File: src/rtl/spi_nor_responder.sv
// spi_nor_responder
//   SPI NOR flash slave (mode 0) backed by an internal byte memory. It is the
//   far-end partner of the APB-to-SPI NOR controller. All SPI pins are
//   oversampled on p_clk, so p_clk must run at least 4x faster than s_clk.
//   Supported opcodes: WREN 06, WRDI 04, RDSR 05, RDID 9F, READ 03, PP 02.
//
// Ports
//   p_clk        in   system clock
//   p_rst        in   synchronous active-high reset (memory is not cleared)
//   s_clk        in   SPI clock from master
//   s_css        in   chip select, active low
//   s_mosi       in   master-out serial data, sampled on s_clk rise
//   s_miso       out  slave-out serial data, updated on s_clk fall, 0 when idle
//   wel          out  write-enable latch
//   wr_strobe    out  one-cycle pulse per byte written to memory
//   frame_active out  high while a selected frame is in progress
//
// state     | meaning
// ----------+-----------------------------------------------------------
// ST_IDLE   | deselected, waiting for s_css fall
// ST_CMD    | shifting in the opcode byte
// ST_ADDR   | shifting in the 3 address bytes (READ or PP)
// ST_STAT   | returning the status register on every byte
// ST_ID     | returning JEDEC ID bytes, then zeros
// ST_RDATA  | returning memory bytes, address wraps over the whole array
// ST_PROG   | writing received bytes, address wraps within the page
// ST_IGNORE | consuming clocks until deselect, s_miso held at 0

module spi_nor_responder #(
    parameter int          MEM_AW   = 8,
    parameter int          PAGE_AW  = 4,
    parameter logic [23:0] JEDEC_ID = 24'hEF4016
) (
    input  logic p_clk,
    input  logic p_rst,
    input  logic s_clk,
    input  logic s_css,
    input  logic s_mosi,
    output logic s_miso,
    output logic wel,
    output logic wr_strobe,
    output logic frame_active
);

    typedef enum logic [2:0] {
        ST_IDLE, ST_CMD, ST_ADDR, ST_STAT, ST_ID, ST_RDATA, ST_PROG, ST_IGNORE
    } state_t;

    localparam logic [MEM_AW-1:0] PAGE_MASK = MEM_AW'((32'd1 << PAGE_AW) - 32'd1);

    logic sclk_meta, sclk_sync, sclk_prev;
    logic css_meta, css_sync, css_prev;
    logic mosi_meta, mosi_sync;

    state_t            state, state_nxt;
    logic [2:0]        bit_cnt, bit_cnt_nxt;
    logic [1:0]        byte_cnt, byte_cnt_nxt;
    logic [6:0]        shift_in, shift_in_nxt;
    logic [7:0]        tx_sh, tx_sh_nxt;
    logic [MEM_AW-1:0] addr, addr_nxt;
    logic              is_read, is_read_nxt;
    logic              is_pp, is_pp_nxt;
    logic              wel_nxt, miso_nxt, wr_strobe_nxt, mem_we;

    // Stored inverted so that power-on-zero storage reads back as erased (8'hFF).
    logic [7:0]        mem_n [0:(1<<MEM_AW)-1];

    // Synchronizers are deliberately not reset: after a mid-frame reset the
    // edge history stays valid, so a still-low s_css does not look like a new
    // frame start.
    always_ff @(posedge p_clk) begin
        sclk_meta <= s_clk;
        sclk_sync <= sclk_meta;
        sclk_prev <= sclk_sync;
        css_meta  <= s_css;
        css_sync  <= css_meta;
        css_prev  <= css_sync;
        mosi_meta <= s_mosi;
        mosi_sync <= mosi_meta;
    end

    logic rise_p, fall_p, css_fall, css_rise, byte_done;
    logic [7:0]        rx_byte, rd_first, rd_next;
    logic [MEM_AW-1:0] addr_shift, addr_inc, addr_page_inc;

    assign rise_p    = sclk_sync & ~sclk_prev;
    assign fall_p    = ~sclk_sync & sclk_prev;
    assign css_fall  = css_prev & ~css_sync;
    assign css_rise  = ~css_prev & css_sync;
    assign rx_byte   = {shift_in, mosi_sync};
    assign byte_done = (state != ST_IDLE) && rise_p && (bit_cnt == 3'd7);

    // Address bytes are shifted through an MEM_AW-wide register; after three
    // bytes only the low MEM_AW bits of the wire address remain.
    assign addr_shift    = MEM_AW'({addr, rx_byte});
    assign addr_inc      = addr + 1'b1;
    assign addr_page_inc = (addr & ~PAGE_MASK) | (addr_inc & PAGE_MASK);
    assign rd_first      = ~mem_n[addr_shift];
    assign rd_next       = ~mem_n[addr_inc];

    assign frame_active = (state != ST_IDLE);

    always_comb begin
        state_nxt     = state;
        bit_cnt_nxt   = bit_cnt;
        byte_cnt_nxt  = byte_cnt;
        shift_in_nxt  = shift_in;
        tx_sh_nxt     = tx_sh;
        addr_nxt      = addr;
        is_read_nxt   = is_read;
        is_pp_nxt     = is_pp;
        wel_nxt       = wel;
        miso_nxt      = s_miso;
        wr_strobe_nxt = 1'b0;
        mem_we        = 1'b0;

        if (state == ST_IDLE) begin
            if (css_fall) begin
                state_nxt    = ST_CMD;
                bit_cnt_nxt  = 3'd0;
                byte_cnt_nxt = 2'd0;
                tx_sh_nxt    = 8'h00;
                addr_nxt     = '0;
                is_read_nxt  = 1'b0;
                is_pp_nxt    = 1'b0;
                miso_nxt     = 1'b0;
            end
        end else begin
            if (fall_p) begin
                miso_nxt  = tx_sh[7];
                tx_sh_nxt = {tx_sh[6:0], 1'b0};
            end
            if (rise_p) begin
                shift_in_nxt = rx_byte[6:0];
                bit_cnt_nxt  = bit_cnt + 3'd1;
            end
            if (byte_done) begin
                tx_sh_nxt = 8'h00;
                case (state)
                    ST_CMD: begin
                        state_nxt = ST_IGNORE;
                        case (rx_byte)
                            8'h06: wel_nxt = 1'b1;
                            8'h04: wel_nxt = 1'b0;
                            8'h05: begin
                                state_nxt = ST_STAT;
                                tx_sh_nxt = {6'b0, wel, 1'b0};
                            end
                            8'h9F: begin
                                state_nxt    = ST_ID;
                                tx_sh_nxt    = JEDEC_ID[23:16];
                                byte_cnt_nxt = 2'd1;
                            end
                            8'h03: begin
                                state_nxt   = ST_ADDR;
                                is_read_nxt = 1'b1;
                            end
                            8'h02: begin
                                is_pp_nxt = 1'b1;
                                if (wel) state_nxt = ST_ADDR;
                            end
                            default: state_nxt = ST_IGNORE;
                        endcase
                    end
                    ST_ADDR: begin
                        addr_nxt     = addr_shift;
                        byte_cnt_nxt = byte_cnt + 2'd1;
                        if (byte_cnt == 2'd2) begin
                            if (is_read) begin
                                state_nxt = ST_RDATA;
                                tx_sh_nxt = rd_first;
                            end else begin
                                state_nxt = ST_PROG;
                            end
                        end
                    end
                    ST_STAT: tx_sh_nxt = {6'b0, wel, 1'b0};
                    ST_ID: begin
                        case (byte_cnt)
                            2'd1: tx_sh_nxt = JEDEC_ID[15:8];
                            2'd2: tx_sh_nxt = JEDEC_ID[7:0];
                            default: tx_sh_nxt = 8'h00;
                        endcase
                        if (byte_cnt != 2'd3) byte_cnt_nxt = byte_cnt + 2'd1;
                    end
                    ST_RDATA: begin
                        addr_nxt  = addr_inc;
                        tx_sh_nxt = rd_next;
                    end
                    ST_PROG: begin
                        mem_we        = 1'b1;
                        wr_strobe_nxt = 1'b1;
                        addr_nxt      = addr_page_inc;
                    end
                    default: tx_sh_nxt = 8'h00;
                endcase
            end
            // A byte finishing in the same cycle as deselect still counts.
            if (css_rise) begin
                state_nxt   = ST_IDLE;
                bit_cnt_nxt = 3'd0;
                miso_nxt    = 1'b0;
                if (is_pp_nxt) wel_nxt = 1'b0;
            end
        end
    end

    always_ff @(posedge p_clk) begin
        if (p_rst) begin
            state     <= ST_IDLE;
            bit_cnt   <= 3'd0;
            byte_cnt  <= 2'd0;
            shift_in  <= 7'd0;
            tx_sh     <= 8'h00;
            addr      <= '0;
            is_read   <= 1'b0;
            is_pp     <= 1'b0;
            wel       <= 1'b0;
            s_miso    <= 1'b0;
            wr_strobe <= 1'b0;
        end else begin
            state     <= state_nxt;
            bit_cnt   <= bit_cnt_nxt;
            byte_cnt  <= byte_cnt_nxt;
            shift_in  <= shift_in_nxt;
            tx_sh     <= tx_sh_nxt;
            addr      <= addr_nxt;
            is_read   <= is_read_nxt;
            is_pp     <= is_pp_nxt;
            wel       <= wel_nxt;
            s_miso    <= miso_nxt;
            wr_strobe <= wr_strobe_nxt;
        end
    end

    always_ff @(posedge p_clk) begin
        if (mem_we && !p_rst) mem_n[addr] <= ~rx_byte;
    end

endmodule

File: config.mk
export PLATFORM = asap7
export DESIGN_NAME = spi_nor_responder
export DESIGN_NICKNAME = d
export VERILOG_FILES = /design/src/rtl/spi_nor_responder.sv
export SDC_FILE = /design/constraint.sdc
export NUM_CORES = 2
export LEC_CHECK = 0
export ABC_AREA = 0
export BUFFER_PORTS_ARGS = -buffer_cell BUFx4_ASAP7_75t_R
export CORE_MARGIN = 2.5
export CORE_UTILIZATION = 36
export CORNER = BC
export DETAILED_ROUTE_END_ITERATION = 10
export HOLD_SLACK_MARGIN = 8.0
export MAX_ROUTING_LAYER = M5
export PLACE_DENSITY = 0.62
export SETUP_SLACK_MARGIN = 20.0
export SYNTH_ARGS = -nofsm -noshare
export SYNTH_HDL_FRONTEND = slang
export SYNTH_SLANG_ARGS = --single-unit
File: constraint.sdc
# times in ps, capacitances in fF
create_clock -name p_clk -period 370 [get_ports p_clk]
set_clock_uncertainty 20 [all_clocks]
set_input_delay 18.5 -clock p_clk [delete_from_list [all_inputs] [get_ports p_clk]]
set_output_delay 18.5 -clock p_clk [all_outputs]
set_load 1 [all_outputs]
# == Word-level counts from Yosys, hierarchy flattened ==
# Memory sizes are Yosys's and may differ from the RTL's.
# Cells that the tools add are included.
# word_totals
ff_bits,44
ramBits,2048
in_bits,5
out_inout_bits,4
word_cells,134
mem_count,1
# classes
addsub,3
eq_ne,20
n_mux,54
bitwise,13
n_reduce_logical,24
# mem_list
memory,words,word_bits,rd,rd_ports_with_merged_regs,write_ports,line_no,text
mem_n,256,8,2,0,1,66,logic [7:0] mem_n [0:(1<<MEM_AW)-1];
# op_table
op,count
8-bit two-way mux,8
8-bit case mux with 5 select lines,1
3-bit two-way mux,10
8-bit by 3-bit == test with 1-bit output (second input constant),3
8-bit NOT,3
8-bit case mux with 3 select lines,1
1-bit two-way mux,22
8-bit by 2-bit == test with 1-bit output (second input constant),2
8-bit case mux with 2 select lines,1
3-bit nonzero test,5
7-bit case mux with 2 select lines,1
3-bit == test (second input constant),4
2-bit two-way mux,6
3-bit case mux with 4 select lines,1
4-bit nonzero test,3
8-bit by 1-bit adder with 8-bit output (second input constant),1
8-bit == test (second input constant),1
8-bit by 4-bit OR with 8-bit output,1
2-bit AND reduction,4
4-bit AND reduction,2
3-bit by 2-bit == test with 1-bit output (second input constant),2
2-bit case mux with 3 select lines,1
3-bit case mux with 2 select lines,1
2-bit nonzero test,3
other kinds (17),27

# == Depth between registers and ports, before layout ==
# depth
word_depth,9
ltp_mapped,14
depth_no_buf,10

# == Worst setup path before layout ==
# Ideal clock, no wire load.
# synth_timing
path_kind,register -> register
from,register state[0]
to,memory mem_n[241][5]
setup_time_ps,15.1
arrival_time_ps,318.6
required_time_ps,334.9
slack_ps,16.3
path_stages_with_launch,15
n_path_buf,7
period_less_slack_ps,353.7
path_cell_list,DFFHQNx1 -> BUFx6f -> AND3x2 -> BUFx6f -> OR4x1 -> BUFx3 -> OR5x1 -> BUFx3 -> OR5x1 -> BUFx6f -> OR2x2 -> BUFx6f -> BUFx6f -> NAND2x1 -> OA21x2
# synth_via
elab_chain_cells,8
elab_cells_between_ends,11
classes_between,eq/ne (1); mux (5); reduce/logical (5)
# synth_rtl
item,line_no,text
start: declaration,55,"state_t state, state_nxt;"
start signal: assignment,222,state <= state_nxt;
3-bit nonzero test,91,assign byte_done = (state != ST_IDLE) && rise_p && (bit_cnt == 3'd7);
1-bit logical AND (2 in series),91,
1-bit two-way mux,137,if (byte_done) begin
1-bit two-way mux *,-,
1-bit logical AND *,237,if (mem_we && !p_rst) mem_n[addr] <= ~rx_byte;
1-bit two-way mux *,237,
1-bit two-way mux (not written as such) *,237,
end: declaration,66,
# Every way passes the cells marked *; elsewhere a longest branch is shown, timed or not.

# == Worst setup path after layout ==
# layout_timing
from,register addr[1]
to,register tx_sh[6]
# layout_via
elab_chain_cells,6
# layout_rtl
item,line_no,text
start: declaration,60,"logic [MEM_AW-1:0] addr, addr_nxt;"
start signal: assignment,227,addr <= addr_nxt;
8-bit by 1-bit adder with 8-bit output,96,assign addr_inc = addr + 1'b1;
memory read 256 x 8 bit,-,
8-bit NOT,99,assign rd_next = ~mem_n[addr_inc];
8-bit case mux with 5 select lines,139,case (state)
8-bit two-way mux,137,
8-bit two-way mux,117,if (state == ST_IDLE) begin
end signal: assignment,226,tx_sh <= tx_sh_nxt;
end: declaration,59,"logic [7:0] tx_sh, tx_sh_nxt;"
# Every way passes these cells.
# A chain may end at the register's enable or synchronous reset.

==> out/summary.txt <==
Post-synth ARST share: 0
DRT Pass-1 Iters: 6
Worst slew margin: 0.249
Total grt overflow: 0
Sink Count: 2092
Commonest non-fill, non-tap cells in the layout: 2583 x NAND2x1, 2082 x DFFHQNx1, 1842 x OA211x2
R2R depth: 12
CTS tree: done
Vias in the first global route: 111k
Diodes inserted: 0
P_int: 15.2 mW
Synth Register Bits: 2092
Fin. Hold Viols: 0
Via Count: 139k
GRT Util Overall: 0.139
Share of cells above drive strength 1: 0.323
WL final: 53.5 mm
Max-cap violation count: 0
Die span in x: 75.1 µm
Seq/Total Area, Yosys: 0.345
Leak pwr: 1310 nW
Clock share of power: 0.407
Synth Cell Area: 1770 µm²
Die Footprint: 5640 µm²
Worst-Skew Late Latency: 111 ps
M4 Use GR: 0.0252
M2 wire length: 20.4 mm
Antenna Nets Post-Route: 0
IO buf count: 8
Worst setup EP type: flop
Post-DP HPWL: 36.7 mm
Final Cycle Share: 1.06
Cells after Synth: 15.0k
Most common cell after layout, fill and taps aside: NAND2x1
Worst Hold Depth: 1
Post-synth cell types: 44
Fin util: 0.384
Gpl congestion: 0.709
Worst vdd ir: 10000 µV
Crit path DAT: 468 ps
M2 Usage GRT: 0.264
Root Buffer: BUFx16f
Hold crit path type: flop to flop
Worst Path Required: 446 ps
Worst slack, placed: -4.64 ps
Vias per cell: 8.89
WS Path Type: flop to flop
Synth-to-Final Area Change: 5.98%
Sum Neg Setup Slack: -89.1 ps
Syn Area/Cell: 0.118 µm²
Busiest metal layer after global routing: M2
Failing checks: setup timing
RSZ-0062 raised after global routing: yes
Nets: 14.7k
P_sw: 5.25 mW
Pwr Density: 10900 nW/µm²
M3 Use GR: 0.216
M3 WL: 25.3 mm
Clock tree buffer depth: 4
Power Total: 20.4 mW
Final-report max-slew violation count: 0
M4 wire length: 6.65 mm
Mapped Nets: 15.0k
Largest net degree at the start of global routing: 96
Row count: 258
First-pass GRT wire length: 74.3 mm
Fill count: 23.0k
FMAX: 2.55 GHz
Slew @ Worst Pin: 240 ps
WL/cell: 3.43 µm
Clock-pin slew on the worst setup and hold paths: 17 ps
CTS H-tree lvls: 3
Chip Height: 75.1 µm
CTS buffer count: 115
Core Box Area: 4880 µm²
PnR worst setup slack: -22.0 ps
Synth warnings: 1
1st-iter DRT viols: 4228
DRC: 0
Finish-stage setup viols: 8
Switching Fraction: 0.257
Critical Path Source Type: flop
Gate power share: 0.152
Seq pwr share: 0.441
Top Ports: 9
Status: finished with violations
Final Critical Period: 392 ps
Worst-path fanout max: 47
Prevailing post-synth register cell: DFFHQNx1
Starting density of the core: 0.363
[power by group through the flow]
stage | combinational, mW | sequential (mW) | clock [mW]
after floorplan | 2.50 | 9.21 | 0
after global placement | 3.00 | 9.26 | 0
after detailed placement | 3.01 | 9.26 | 0
after CTS | 3.04 | 9.03 | 8.35
after global routing | 3.19 | 9.04 | 8.58
final | 3.10 | 9.02 | 8.32
[worst max-delay path, stage by stage, from the launching register on]
cell and delay, ps:
DFFHQNx3 60, BUFx12f 20, BUFx6f 25, BUFx10 24, NAND2x1 18, OA211x2 22
OR3x1 14, AND3x1 19, OR3x1 21, AO21x1 23, AOI211x1 17, OR5x1 33
OA211x2 23
[synthesized netlist by cell type (all sizes together), types with 3 or more instances]
master  number  area, µm²
AND2       144       12.6
AND3       139       12.2
AND4        17       1.74
AO21      1575        138
AO22        29       3.81
AO221       36       5.25
AO32        59       6.88
AO33        89       13.0
AOI21       56       6.53
AOI211      10       1.75
AOI221       3      0.612
BUF       1518        117
DFFHQN    2092        610
INV       1231       53.8
NAND2     2601        228
NOR2      1458        131
OA21      1027        105
OA211     1842        215
OA22         6      0.875
OA33       123       17.9
OAI21       15       1.75
OAI22        5      0.729
OR2        110       9.62
OR3        710       62.1
OR4         67       6.84
OR5         35       4.08
XNOR2       12       1.92
[cells by family (layout without fill, tap and decap cells)]
family                 count (synthesis)  in the layout  synth area share
AO/OA/AOI/OAI                       4884           4884             0.293
AND/OR/NAND/NOR                     5286           5291             0.265
buffers and inverters               2749           2521            0.0965
XOR/XNOR                              13             13           0.00118
flip-flops                          2092           2092             0.345
[per-stage QoR]
| stage | hold slack (ps) | instance area, µm² | instances |
|---|---|---|---|
| floorplan | -10.7 | 1770 | 15000 |
| global placement | 5.60 | 1780 | 15200 |
| detailed placement | 5.55 | 1780 | 15200 |
| CTS | 10.1 | 1860 | 15500 |
| global route | 11.8 | 1880 | 15600 |
| finish | 8.18 | 1880 | 15600 |
[path summary, 6_finish.rpt]
check,slack [ps],endpoint,startpoint
worst max-delay path,-22,tx_sh[6],addr[1]
worst min-delay path,8,css_sync,css_meta
worst max register to register,-22,tx_sh[6],addr[1]
worst min register to register,8,css_sync,css_meta
[layout make-up]
type,instances,area [µm²],share of cell area
multi-input cells,10200,995,0.530
flip-flops and latches,2092,610,0.325
repair buffers,1078,128,0.0683
clock buffers,172,60.6,0.0323
inverters,1231,54.1,0.0288
well taps,776,22.6,0.0121
clock inverters,40,5.00,0.00267
[state kept, by name (all words and copies together), names as in the netlist]
register   cells
s_miso         1
shift_in       7
state          3
mem_n       2048
tx_sh          8
byte_cnt       2
sclk_sync      1
bit_cnt        3
sclk_prev      1
css_prev       1
css_sync       1
is_pp          1
is_read        1
wr_strobe      1
mosi_meta      1
mosi_sync      1
sclk_meta      1
wel            1
css_meta       1
addr           8
[timing repair]
action | 4_1_cts | 5_1_grt
gates resized for setup | 123 | 190
setup buffers | 31 | 61
endpoints found under the setup margin | 350 | 1156
hold buffers | 47 | 0
gates cloned | 8 | 19
pin swaps | 23 | 90
hold endpoints to repair | 158 | 0
[layer usage]
metal  share of wire  vias to the layer above
M2              0.38                    77600
M3              0.47                     9831
M6                 0                        0
M4              0.12                      578
M1                 -                    50500
M5             0.020                        0
M7                 0                        -
(Power assumes the default switching activity.)
